<file path="src/rtl/sim_mailbox_pkg.sv">
`default_nettype none
// ----------------------------------------------------------------------------
// sim_mailbox_pkg : shared types and helpers for the result mailbox monitor
// rev 1.0
// ----------------------------------------------------------------------------
package sim_mailbox_pkg;

   localparam logic [31:0] MB_OFF_FLAG   = 32'h00;
   localparam logic [31:0] MB_OFF_FINISH = 32'h04;
   localparam logic [31:0] MB_OFF_TYPE   = 32'h08;
   localparam logic [31:0] MB_OFF_INDEX  = 32'h0C;
   localparam logic [31:0] MB_OFF_RESULT = 32'h10;
   localparam logic [31:0] MB_OFF_EXPECT = 32'h14;

   typedef enum logic [1:0] {
      IDLE = 2'd0,
      RUN  = 2'd1,
      PASS = 2'd2,
      FAIL = 2'd3
   } mb_state_t;

   typedef struct packed {
      logic [31:0] err_type;
      logic [31:0] err_index;
      logic [31:0] err_result;
      logic [31:0] err_expect;
   } mb_err_t;

   function automatic logic [31:0] byte_swap32(input logic [31:0] d);
      return {d[7:0], d[15:8], d[23:16], d[31:24]};
   endfunction

endpackage
`default_nettype wire

</file>
<file path="src/rtl/sim_mailbox_log_fifo.sv">
`default_nettype none
// ----------------------------------------------------------------------------
// sim_mailbox_log_fifo : synchronous FIFO with sticky overflow on dropped push
// rev 1.0
// ----------------------------------------------------------------------------
module sim_mailbox_log_fifo #(
   parameter int WIDTH = 8,
   parameter int DEPTH = 4
) (
   input  logic             clk,
   input  logic             rst,
   input  logic             push,
   input  logic             pop,
   input  logic [WIDTH-1:0] din,
   output logic [WIDTH-1:0] dout,
   output logic             empty,
   output logic             overflow
);

   localparam int PTR_W = $clog2(DEPTH);

   logic [WIDTH-1:0] mem [DEPTH];
   logic [PTR_W:0]   wr_ptr;
   logic [PTR_W:0]   rd_ptr;
   logic             full;
   logic             do_pop;
   logic             do_push;

   assign empty   = (wr_ptr == rd_ptr);
   assign full    = (wr_ptr[PTR_W] != rd_ptr[PTR_W]) &&
                    (wr_ptr[PTR_W-1:0] == rd_ptr[PTR_W-1:0]);
   assign do_pop  = pop && !empty;
   // a pop in the same cycle frees the slot the push is about to fill
   assign do_push = push && (!full || do_pop);
   assign dout    = mem[rd_ptr[PTR_W-1:0]];

   always_ff @(posedge clk) begin
      if (rst) begin
         wr_ptr   <= '0;
         rd_ptr   <= '0;
         overflow <= 1'b0;
         for (int i = 0; i < DEPTH; i++) mem[i] <= '0;
      end else begin
         if (do_push) begin
            mem[wr_ptr[PTR_W-1:0]] <= din;
            wr_ptr                 <= wr_ptr + 1'b1;
         end
         if (do_pop) rd_ptr <= rd_ptr + 1'b1;
         if (push && !do_push) overflow <= 1'b1;
      end
   end

endmodule
`default_nettype wire

</file>
<file path="src/rtl/sim_result_mailbox_monitor.sv">
`default_nettype none
// ----------------------------------------------------------------------------
// sim_result_mailbox_monitor : snoops mailbox writes, tracks per-channel
// pass/fail, logs failures and flags a global timeout.  rev 1.0
// ----------------------------------------------------------------------------
module sim_result_mailbox_monitor
   import sim_mailbox_pkg::*;
#(
   parameter logic [31:0] P_BASE_ADDR      = 32'h0002_0000,
   parameter int          P_CHANNELS       = 1,
   parameter int          P_CH_STRIDE_W    = 5,
   parameter int          P_BYTE_SWAP      = 1,
   parameter int          P_LOG_DEPTH      = 4,
   parameter logic [31:0] P_TIMEOUT_CYCLES = 32'd750000,
   localparam int         CH_W             = (P_CHANNELS > 1) ? $clog2(P_CHANNELS) : 1
) (
   input  logic                  iCLOCK,
   input  logic                  iRESET_SYNC,
   input  logic                  iMEMORY_REQ,
   input  logic                  iMEMORY_LOCK,
   input  logic [1:0]            iMEMORY_ORDER,
   input  logic                  iMEMORY_RW,
   input  logic [31:0]           iMEMORY_ADDR,
   input  logic [31:0]           iMEMORY_DATA,
   output logic [P_CHANNELS-1:0] oCH_DONE,
   output logic [P_CHANNELS-1:0] oCH_FAIL,
   output logic                  oALL_DONE,
   output logic                  oPASS,
   output logic                  oTIMEOUT,
   output logic                  oPROTOCOL_ERR,
   input  logic                  iLOG_RD,
   output logic                  oLOG_VALID,
   output logic [128+CH_W-1:0]   oLOG_DATA,
   output logic                  oLOG_OVERFLOW
);

   logic [31:0]                  addr_off;
   logic [31:0]                  ch_idx;
   logic [31:0]                  word_off;
   logic [31:0]                  wr_word;
   logic [CH_W-1:0]              sel_ch;
   logic                         bus_wr;
   logic                         wr_flag;
   logic                         wr_finish;
   logic                         wr_type;
   logic                         wr_index;
   logic                         wr_result;
   logic                         wr_expect;
   logic                         mb_write;
   logic [P_CHANNELS-1:0]        flag_vec;
   logic [P_CHANNELS-1:0][127:0] err_vec;
   logic                         log_push;
   logic                         log_empty;
   logic [31:0]                  tmo_cnt;

   assign addr_off = iMEMORY_ADDR - P_BASE_ADDR;
   assign ch_idx   = addr_off >> P_CH_STRIDE_W;
   assign word_off = addr_off & ((32'd1 << P_CH_STRIDE_W) - 32'd1);
   assign sel_ch   = ch_idx[CH_W-1:0];
   assign wr_word  = (P_BYTE_SWAP != 0) ? byte_swap32(iMEMORY_DATA) : iMEMORY_DATA;

   assign bus_wr    = iMEMORY_REQ && !iMEMORY_LOCK && (iMEMORY_ORDER == 2'b10) && iMEMORY_RW &&
                      (iMEMORY_ADDR >= P_BASE_ADDR) && (ch_idx < 32'(P_CHANNELS));
   assign wr_flag   = bus_wr && (word_off == MB_OFF_FLAG);
   assign wr_finish = bus_wr && (word_off == MB_OFF_FINISH);
   assign wr_type   = bus_wr && (word_off == MB_OFF_TYPE);
   assign wr_index  = bus_wr && (word_off == MB_OFF_INDEX);
   assign wr_result = bus_wr && (word_off == MB_OFF_RESULT);
   assign wr_expect = bus_wr && (word_off == MB_OFF_EXPECT);
   assign mb_write  = wr_flag | wr_finish | wr_type | wr_index | wr_result | wr_expect;

   for (genvar g = 0; g < P_CHANNELS; g++) begin : g_ch
      mb_state_t state;
      mb_state_t state_nxt;
      mb_err_t   err;
      logic      flag;
      logic      hit;

      assign hit = mb_write && (sel_ch == CH_W'(g));

      always_ff @(posedge iCLOCK) begin
         if (iRESET_SYNC) state <= IDLE;
         else             state <= state_nxt;
      end

      always_comb begin
         state_nxt = state;
         if (hit && (state == IDLE || state == RUN)) begin
            if (wr_finish) state_nxt = flag ? PASS : FAIL;
            else           state_nxt = RUN;
         end
      end

      // flag is taken from the raw bus lane, never swapped
      always_ff @(posedge iCLOCK) begin
         if (iRESET_SYNC) begin
            flag <= 1'b0;
            err  <= '0;
         end else if (hit) begin
            if (wr_flag)   flag           <= iMEMORY_DATA[24];
            if (wr_type)   err.err_type   <= wr_word;
            if (wr_index)  err.err_index  <= wr_word;
            if (wr_result) err.err_result <= wr_word;
            if (wr_expect) err.err_expect <= wr_word;
         end
      end

      assign oCH_DONE[g] = (state == PASS) || (state == FAIL);
      assign oCH_FAIL[g] = (state == FAIL);
      assign flag_vec[g] = flag;
      assign err_vec[g]  = err;
   end

   assign oALL_DONE = &oCH_DONE;
   assign oPASS     = oALL_DONE && ~|oCH_FAIL;
   assign log_push  = wr_finish && !oCH_DONE[sel_ch] && !flag_vec[sel_ch];

   always_ff @(posedge iCLOCK) begin
      if (iRESET_SYNC) begin
         tmo_cnt       <= '0;
         oTIMEOUT      <= 1'b0;
         oPROTOCOL_ERR <= 1'b0;
      end else begin
         if (!oALL_DONE && (tmo_cnt < P_TIMEOUT_CYCLES)) tmo_cnt <= tmo_cnt + 32'd1;
         if ((P_TIMEOUT_CYCLES != 32'd0) && (tmo_cnt == P_TIMEOUT_CYCLES)) oTIMEOUT <= 1'b1;
         if (wr_finish && oCH_DONE[sel_ch]) oPROTOCOL_ERR <= 1'b1;
      end
   end

   sim_mailbox_log_fifo #(
      .WIDTH (128 + CH_W),
      .DEPTH (P_LOG_DEPTH)
   ) u_log (
      .clk      (iCLOCK),
      .rst      (iRESET_SYNC),
      .push     (log_push),
      .pop      (iLOG_RD),
      .din      ({sel_ch, err_vec[sel_ch]}),
      .dout     (oLOG_DATA),
      .empty    (log_empty),
      .overflow (oLOG_OVERFLOW)
   );

   assign oLOG_VALID = !log_empty;

endmodule
`default_nettype wire

</file>
<file path="config.mk">
export PLATFORM = ihp-sg13g2
export DESIGN_NAME = sim_result_mailbox_monitor
export DESIGN_NICKNAME = d
export VERILOG_FILES = /design/src/rtl/sim_mailbox_pkg.sv /design/src/rtl/sim_mailbox_log_fifo.sv /design/src/rtl/sim_result_mailbox_monitor.sv
export SDC_FILE = /design/constraint.sdc
export NUM_CORES = 1
export LEC_CHECK = 0
export BUFFER_PORTS_ARGS = -buffer_cell sg13g2_buf_2
export CAP_MARGIN = 15
export CELL_PAD_IN_SITES_DETAIL_PLACEMENT = 1
export CELL_PAD_IN_SITES_GLOBAL_PLACEMENT = 1
export CORE_MARGIN = 25
export CORE_UTILIZATION = 25
export DETAILED_ROUTE_END_ITERATION = 10
export HOLD_SLACK_MARGIN = 0.08
export PLACE_DENSITY_LB_ADDON = 0.2
export SLEW_MARGIN = 20
export SYNTH_ARGS = -nofsm -noshare
export SYNTH_HDL_FRONTEND = slang
export SYNTH_SLANG_ARGS = --single-unit
</file>
<file path="constraint.sdc">
create_clock -name iCLOCK -period 1.99 [get_ports iCLOCK]
set_clock_uncertainty 0.15 [all_clocks]
set_input_delay 0.199 -clock iCLOCK [delete_from_list [all_inputs] [get_ports iCLOCK]]
set_output_delay 0.199 -clock iCLOCK [all_outputs]
set_load 0.05 [all_outputs]
</file>
==> results of run 1 <==
==> worst paths after layout <==
path / from / slack [ps] / depth (start not counted) / end
setup / recovery: iMEMORY_ADDR[3] / 10 / 10 / err_vec[1]
setup reg to reg: flag_vec / 220 / 9 / u_log.mem[0][40]
hold reg to reg: tmo_cnt[30] / 120 / 1 / tmo_cnt[30]
hold / removal: tmo_cnt[30] / 120 / 1 / tmo_cnt[30]
==> sequential cells by signal (all words and copies together) (netlist names), named ones only <==
| signal | cells |
|---|---|
| err_vec | 128 |
| flag_vec | 1 |
| g_ch.state | 2 |
| oPROTOCOL_ERR | 1 |
| oTIMEOUT | 1 |
| tmo_cnt | 32 |
| u_log.mem | 512 |
| u_log.overflow | 1 |
| u_log.rd_ptr | 3 |
| u_log.wr_ptr | 3 |
==> power by group <==
part / internal, mW / switching [mW]
Sequential: 18.7 / 0.00360
Clock: 8.24 / 4.41
Combinational: 0.167 / 0.461
Total: 27.1 / 4.87
==> metal layers <==
layer	vias to the layer above	wire, µm	part of all wire (%)	GRT usage [%]
Metal3	88	71900	50	11.4
Metal4	0	1440	1.0	0
Metal5	-	0	0	0
Metal1	11400	-	-	-
Metal2	9375	71200	49	13.9
==> through the flow <==
stage | TNS (ps) | cells
6_report | 0 | 3810
5_1_grt | -268 | 3809
4_1_cts | -28.0 | 3808
3_5_place_dp | -1030 | 3668
3_3_place_gp | -504 | 3668
2_1_floorplan | 0 | 3312
==> cells by family after synthesis <==
family                 count (synthesis)  share of synthesized area, %
AO/OA/AOI/OAI                         58                         0.969
XOR/XNOR                               7                         0.166
buffers and inverters                262                          4.46
flip-flops                           686                          54.9
multiplexers                         760                          26.7
other                                  2                        0.0237
AND/OR/NAND/NOR                      852                          12.8
==> final cells by class <==
type / count / area, µm²
Antenna cell: 1 / 5.44
Clock buffer: 113 / 5130
Clock inverter: 1 / 7.26
Fill cell: 16500 / 167000
Inverter: 16 / 87.1
Multi-Input combinational cell: 1677 / 24900
Sequential cell: 686 / 33600
Tie cell: 687 / 4990
Timing Repair Buffer: 629 / 6930
==> cell usage after synthesis, drive strengths merged <==
| master | count |
|---|---|
| nand3 | 10 |
| nand2 | 23 |
| or2 | 1 |
| a21oi | 38 |
| dfrbpq | 686 |
| buf | 246 |
| inv | 16 |
| a221oi | 1 |
| or4 | 4 |
| nand4 | 12 |
| a21o | 17 |
| or3 | 4 |
| mux4 | 128 |
| tiehi | 1 |
| and2 | 3 |
| and4 | 3 |
| xnor2 | 3 |
| nor3 | 17 |
| nor2 | 40 |
| mux2 | 632 |
| nor4 | 27 |
| nor2b | 675 |
| xor2 | 4 |
| o21ai | 2 |
| tielo | 1 |
| nand2b | 33 |
==> what timing repair did <==
action	4_1_cts	5_1_grt
setup endpoints to repair	86	57
gates resized for setup	21	5
endpoints found under the hold margin	32	0
hold buffers	26	0
pin swaps	0	1
setup buffers	0	1
cloned	0	0
==> critical path, cell delays in order <==
cell and delay (ps):
dlygate4sd3_1 370, buf_2 100, nor3_2 150, nand3_1 110
nor4_1 190, buf_2 190, buf_1 180, nand2b_1 110
a21oi_1 60, dlygate4sd3_1 390
==> out/results.tsv, run 1 <==
metric	value	unit
syn_to_final_growth	23.5	%
numCtsBuffers	103	
fin_util	31.2	%
setup_slack	13.7	ps
grt_pass1_vias	24400	
syn_avg_cell_area	23.3	µm²
synth_top_area_share	54.9	%
violations	fanout limit	
clk_latency	360	ps
drt_first_pass_iters	4	
route.detailed.drc	0	
synth_top_cell_by_area	dfrbpq_1	
ys_types	32	
netlist_area	61200	µm²
ctsHtreeMaxLevel	4	
nNetsFinal	3872	
num_rows	130	
cts_buffer_depth	3	
power_density	423	nW/µm²
relSlewSlack	66.0	%
cts_tree	built	
final_hold_viol_count	0	
port_buffers	207	
leakage	10600	nW
grt_overflow	0	
drv_cap	0	
period_needed	1980	ps
synth_cells	2627	
grt_max_degree	17	
clock_sinks	686	
place.gp.congestion	0.520	
total_power	32.0	mW
ys_seq_area_share	54.9	%
cts.clk_slew.worst_paths	20	ps
grt_pass1_wl	206	mm
critPathKind	primary input to flop	
outcome	finished, violations left	
fin_area	75600	µm²
worst_pin_slew	852	ps
drv_fanout	1	
grt_usage	6.29	%
drive_gt1_share	13.8	%
arrival	2060	ps
core	243000	µm²
place_hpwl	111	mm
final_cell_mix	tiehi, dfrbpq_1, nor2b_1	
dr_total_vias	20900	
critical_path_required	2080	ps
clockRootBuffer	buf_16	
drt_iter0_markers	605	
hold_class	flop to flop	
die_y	545	µm
tapCellCount	0	
fmax	0.506	GHz
pin_count	209	
synth_area_leaders	dfrbpq_1, mux2_1, nor2b_1	
placed_area	69900	µm²
endpoint_kind	flop	
synth-seq-cells	686	
viasPerCell	5.49	
drt-total-wl	145	mm
final_common_cell	tiehi	
start_util	25.2	%
die-area	297000	µm²
fin_crit_sh	99.3	%
cp-start-kind	primary input	
setup_violations	0	
slew_viol_final	0	
rsz0062_at_grt	yes	
antenna_found_initial	8	
wl_per_cell	37.9	µm
path_max_fanout	8	
yosys_warnings	1	
hold-worst-slack	122	ps
vdd_drop_max	0.00705	V
postRouteAntennaNets	0	
pre_cts_slack	-48.5	ps
die_x	545	µm
(Power assumes the default switching activity.)
==> run 2, diff against run 1 <==
--- a/config.mk
+++ b/config.mk
@@ -13,6 +13,7 @@
 export CORE_UTILIZATION = 25
 export DETAILED_ROUTE_END_ITERATION = 10
 export HOLD_SLACK_MARGIN = 0.08
+export MAX_ROUTING_LAYER = Metal4
 export PLACE_DENSITY_LB_ADDON = 0.2
 export SLEW_MARGIN = 20
 export SYNTH_ARGS = -nofsm -noshare
==> out/results.tsv, run 2 (synthesized netlist as in run 1, its figures left out) <==
metric	value	unit	change
num_rows	130		unchanged
die_y	545	µm	unchanged
clock_sinks	686		unchanged
arrival	2050	ps	about the same
setup_violations	0		unchanged
worst_pin_slew	921	ps	+68.6 ps
clk_latency	360	ps	about the same
ctsHtreeMaxLevel	4		unchanged
hold_class	flop to flop		
drt_iter0_markers	575		-5.0%
start_util	25.2	%	unchanged
port_buffers	207		unchanged
hp-start	tmo_cnt[30]		
tapCellCount	0		unchanged
worstReg2RegStart	flag_vec		
rr_endpoint	u_log.mem[0][40]		
postRouteAntennaNets	0		unchanged
cts.clk_slew.worst_paths	20	ps	about the same
cp-start-kind	primary input		
route.detailed.drc	0		unchanged
relSlewSlack	63.3	%	-2.7 points
drt_first_pass_iters	4		unchanged
violations	fanout limit		
route.metal4.wl	903	µm	-37%
place_hpwl	111	mm	unchanged
grt_overflow	0		unchanged
numCtsBuffers	103		unchanged
fmax	0.510	GHz	+0.81%
viasPerCell	5.48		about the same
fin_util	31.2	%	unchanged
antenna_found_initial	10		+2
critPathKind	primary input to flop		
final_cell_mix	tiehi, dfrbpq_1, nor2b_1		
path_max_fanout	8		unchanged
drv_cap	0		unchanged
die_x	545	µm	unchanged
die-area	297000	µm²	unchanged
critical_path_required	2080	ps	about the same
clockRootBuffer	buf_16		
nNetsFinal	3872		unchanged
top_register	u_log.mem		
grt_pass1_vias	24600		+0.74%
hold-worst-slack	123	ps	+0.141 ps
power_density	423	nW/µm²	about the same
hold_end	tmo_cnt[30]		
period_needed	1960	ps	-16.0 ps
wl_metal3	71.8	mm	-0.12%
endpoint_kind	flop		
outcome	finished, violations left		
place.gp.congestion	0.646		+24%
syn_to_final_growth	23.5	%	unchanged
leakage	10600	nW	unchanged
place_inst	3668		unchanged
largest_register_ff_count	512		unchanged
metal2Wirelength	71.8	mm	+0.87%
drt-total-wl	145	mm	about the same
wl_per_cell	37.9	µm	about the same
dr_total_vias	20900		-0.029%
rsz0062_at_grt	yes		
core	243000	µm²	unchanged
holdPathStages	1		unchanged
final_hold_viol_count	0		unchanged
rr_worst_depth	9		unchanged
cts_tree	built		
pin_count	209		unchanged
layoutNonFillerInstCount	3810		unchanged
grt_pass1_wl	206	mm	about the same
cts_buffer_depth	3		unchanged
grt_usage	8.66	%	+2.4 points
fin_crit_sh	98.5	%	-0.80 points
drv_fanout	1		unchanged
regToRegSetupSlack	210	ps	about the same
drive_gt1_share	13.8	%	unchanged
final_common_cell	tiehi		
slew_viol_final	0		unchanged
grt_max_degree	17		unchanged
vdd_drop_max	0.00722	V	+2.3%
[run 2: cell counts in the layout (fill, tap and decap cells not counted)]
No cell type changed its count.
[run 2: power by group]
| part | switching, mW | internal [mW] |
|---|---|---|
| combinational | 0.461 | 0.167 |
| sequential | 0.00358 | 18.7 |
| clock | 4.41 | 8.24 |
[run 2: critical path, stage by stage]
cell and delay, ps:
dlygate4sd3_1 370, buf_2 100, nor3_2 150, nand3_1 110
nor4_1 180, buf_2 190, buf_1 180, nand2b_1 110
a21oi_1 70, dlygate4sd3_1 390
[run 2: worst max-delay path by stage]
| stage | depth (start not counted) | to | slack [ps] | start |
|---|---|---|---|---|
| finish | 10 | err_vec[1] | 30 | iMEMORY_ADDR[3] |
| global route | 5 | oLOG_DATA[53] | -30 | flop |
| CTS | 5 | oLOG_DATA[28] | -10 | flop |
| detailed placement | 10 | u_log.mem[0][121] | -50 | iMEMORY_ADDR[9] |
| global placement | 10 | u_log.mem[0][121] | -40 | iMEMORY_ADDR[9] |
| floorplan | 11 | u_log.mem[0][100] | 270 | g_ch[0].state[1] |
[run 2: metal layers]
| metal | GRT usage (%) | vias up | share of wire (%) |
|---|---|---|---|
| Metal3 | 11.4 | 64 | 50 |
| Metal4 | 0 | 0 | 0.62 |
| Metal2 | 13.9 | 9392 | 50 |
| Metal5 | - | - | 0 |
| Metal1 | - | 11400 | - |
[run 2: cell type report]
type | instances | area (µm²)
diodes | 1 | 5.44
repair buffers | 629 | 6930
flip-flops and latches | 686 | 33600
clock inverters | 1 | 7.26
tie cells | 687 | 4990
inverters | 16 | 87.1
multi-input cells | 1677 | 24900
fillers | 16500 | 167000
clock buffers | 113 | 5130
[run 2: metrics by stage]
stage                     worst slack [ps]  cell area (µm²)  power [mW]  setup TNS, ps
final                                 29.6            75600        32.0              0
after global placement               -43.2            69900        19.5           -504
after detailed placement             -48.5            69900        19.5          -1030
after floorplan                        270            66200        19.1              0
after CTS                            -14.0            75600        32.2          -28.0
after global routing                 -30.7            75600        32.8           -269
[run 2: repair_timing]
action,CTS,global route
pin swaps,0,1
setup buffers,0,1
hold endpoints to repair,32,0
hold buffers,26,0
gates resized for setup,21,5
endpoints found under the setup margin,86,61
==> run 3, diff against run 2 <==
--- a/config.mk
+++ b/config.mk
@@ -18,4 +18,5 @@
 export SLEW_MARGIN = 20
 export SYNTH_ARGS = -nofsm -noshare
 export SYNTH_HDL_FRONTEND = slang
+export SYNTH_HIERARCHICAL = 1
 export SYNTH_SLANG_ARGS = --single-unit
==> out/results.tsv, run 3 <==
metric	value	unit	change
outcome	finished, violations left		
violations	fanout limit		
synth_area_leaders	dfrbpq_1, mux4_1, mux2_1		
top_register	u_log/mem		
drv_cap	0		unchanged
seqPwrFrac	58.2	%	-0.2 points
place_hpwl	120	mm	+7.5%
holdPathStages	1		unchanged
ys_types	34		+6.3%
drive_gt1_share	16.7	%	+2.9 points
viasPerCell	5.55		+1.1%
grt_overflow	0		unchanged
final_cell_mix	tiehi, dfrbpq_1, inv_1		
synth-seq-cells	690		+0.58%
netlist_area	60700	µm²	-0.89%
switching_share	15.4	%	+0.17 points
clk_latency	360	ps	about the same
placed_area	70400	µm²	+0.71%
dr_total_vias	23200		+11%
drt_iter0_markers	720		+25%
p_sw	4.98	mW	+2.2%
clock_sinks	690		+0.58%
rr_endpoint	u_log/mem[3][83]		
rsz0062_at_grt	no		
p_clk_share	39.6	%	about the same
route.detailed.drc	0		unchanged
power_density	422	nW/µm²	-0.25%
ys_seq_area_share	55.7	%	+0.82 points
worstReg2RegStart	u_log/wr_ptr[1]		
arrival	2010	ps	-40 ps
cp-start-kind	primary input		
start_util	25.3	%	+0.067 points
num_rows	129		-0.77%
ctsHtreeMaxLevel	4		unchanged
nNetsFinal	4255		+9.9%
ys.flop_type	dfrbpq_1		
yosys_warnings	4		+3
die_x	543	µm	-0.41%
leakage	10400	nW	-2.6%
numCtsBuffers	104		+0.97%
die-area	294000	µm²	-0.81%
grt_usage	9.44	%	+0.78 points
final_hold_viol_count	0		unchanged
vdd_drop_max	0.0167	V	+130%
cts.clk_slew.worst_paths	30	ps	about the same
port_buffers	208		+0.48%
fmax	0.521	GHz	+2.2%
clockRootBuffer	buf_16		
hold_class	flop to flop		
regToRegSetupSlack	190	ps	-20 ps
synth_top_cell_by_area	dfrbpq_1		
diodes	0		-1
ys_top_cells_by_count	dfrbpq_1, inv_1, nor2b_1, o21ai_1, nand3_1		
pre_cts_slack	-446	ps	-397 ps
cts_tree	built		
grt_pass1_wl	224	mm	+8.7%
path_max_fanout	7		-1
period_needed	1920	ps	-42.1 ps
postRouteAntennaNets	0		unchanged
grt_max_degree	17		unchanged
drt-total-wl	158	mm	+9.0%
wl_per_cell	37.6	µm	-0.87%
layoutNonFillerInstCount	4191		+10%
fin_area	76600	µm²	+1.3%
critical_path_required	2080	ps	about the same
setup_slack	71.8	ps	+42.1 ps
largest_register_ff_count	516		+0.78%
place.gp.congestion	0.620		-3.9%
drv_fanout	1		unchanged
grt_pass1_vias	26400		+7.5%
antenna_found_initial	0		-10
die_y	543	µm	-0.41%
synth_most_common_cell	dfrbpq_1		
synth_cells	2966		+13%
slew_viol_final	0		unchanged
core	240000	µm²	-1.2%
drt_first_pass_iters	4		unchanged
synth_top_area_share	55.7	%	+0.82 points
worst_pin_slew	411	ps	-510 ps
tapCellCount	0		unchanged
relSlewSlack	83.6	%	+20 points
final.setup.tns	0	ps	unchanged
endpoint_kind	flop		
cts_buffer_depth	3		unchanged
internal-power	27.3	mW	+0.82%
hold_end	tmo_cnt[21]		
fin_crit_sh	96.4	%	-2.1 points
setup_violations	0		unchanged
pin_count	209		unchanged
syn_avg_cell_area	20.5	µm²	-12%
place_inst	4034		+10%
rr_worst_depth	7		-2
fillers	16400		-0.055%
syn_to_final_growth	26.2	%	
hp-start	tmo_cnt[21]		
critPathKind	primary input to flop		
p_comb_share	2.2	%	+0.2 points
final_common_cell	tiehi		
hold-worst-slack	123	ps	+0.511 ps
run 3: repair_timing:
action	CTS	global route
setup buffers	0	2
pin swaps	0	2
hold endpoints to repair	141	0
gates resized for setup	26	32
gates cloned	0	0
hold buffers	41	0
endpoints found under the setup margin	81	492
run 3: how the worst max path moves through the flow:
| stage | from | slack, ps | cells after the start | end |
|---|---|---|---|---|
| after CTS | flop | 1 | 5 | oLOG_DATA[1] |
| after global routing | flop | 1 | 5 | oLOG_DATA[21] |
| final | iMEMORY_ADDR[3] | 70 | 11 | u_log/mem[1][122] |
| after global placement | iMEMORY_ADDR[23] | -460 | 13 | u_log/mem[2][6] |
| after detailed placement | iMEMORY_ADDR[23] | -450 | 15 | u_log/mem[3][79] |
| after floorplan | iMEMORY_ADDR[10] | -90 | 14 | u_log/mem[1][104] |
run 3: layer usage:
| layer | vias to the layer above | routed length [µm] | GRT usage (%) |
|---|---|---|---|
| Metal5 | - | 0 | - |
| Metal4 | 0 | 787 | 0.0279 |
| Metal3 | 65 | 75900 | 12.1 |
| Metal2 | 10700 | 80900 | 15.5 |
| Metal1 | 12500 | - | - |
run 3: cell type report:
| class | count | area, µm² | share of cell area (%) |
|---|---|---|---|
| tie cells | 690 | 5010 | 6.54 |
| repair buffers | 671 | 8870 | 11.6 |
| multi-input cells | 1752 | 22200 | 29.0 |
| flip-flops and latches | 690 | 33800 | 44.1 |
| clock buffers | 114 | 5170 | 6.75 |
| inverters | 274 | 1490 | 1.95 |
run 3: logic make-up after synthesis:
| group | Yosys count | share of synthesized area (%) |
|---|---|---|
| other | 2 | 0.0239 |
| xor gates and xnor gates | 21 | 0.502 |
| AOI/OAI and AO/OA | 416 | 6.24 |
| and+or+nand+nor | 931 | 14.1 |
| muxes | 384 | 15.7 |
| buffers and inverters | 522 | 7.69 |
| DFF | 690 | 55.7 |
run 3: metrics by stage:
step	power, mW	utilization (%)
finish	32.3	31.9
global route	33.1	31.9
CTS	32.5	31.8
detailed placement	19.6	29.3
global placement	19.6	29.3
floorplan	19.2	-
run 3: critical path: stages:
cell	delay [ps]
dlygate4sd3_1	360
buf_2	120
nor2_2	80
nand2_1	80
or2_1	130
nor3_2	110
nor2b_2	140
buf_1	90
and4_1	170
buf_1	280
mux2_1	240
run 3: power by group through the flow:
stage,sequential [mW],combinational (mW),clock [mW]
after floorplan,19.0,0.279,0
after global placement,19.0,0.666,0
after detailed placement,19.0,0.664,0
after CTS,18.8,0.711,13.0
after global routing,18.8,0.800,13.5
final,18.8,0.702,12.8
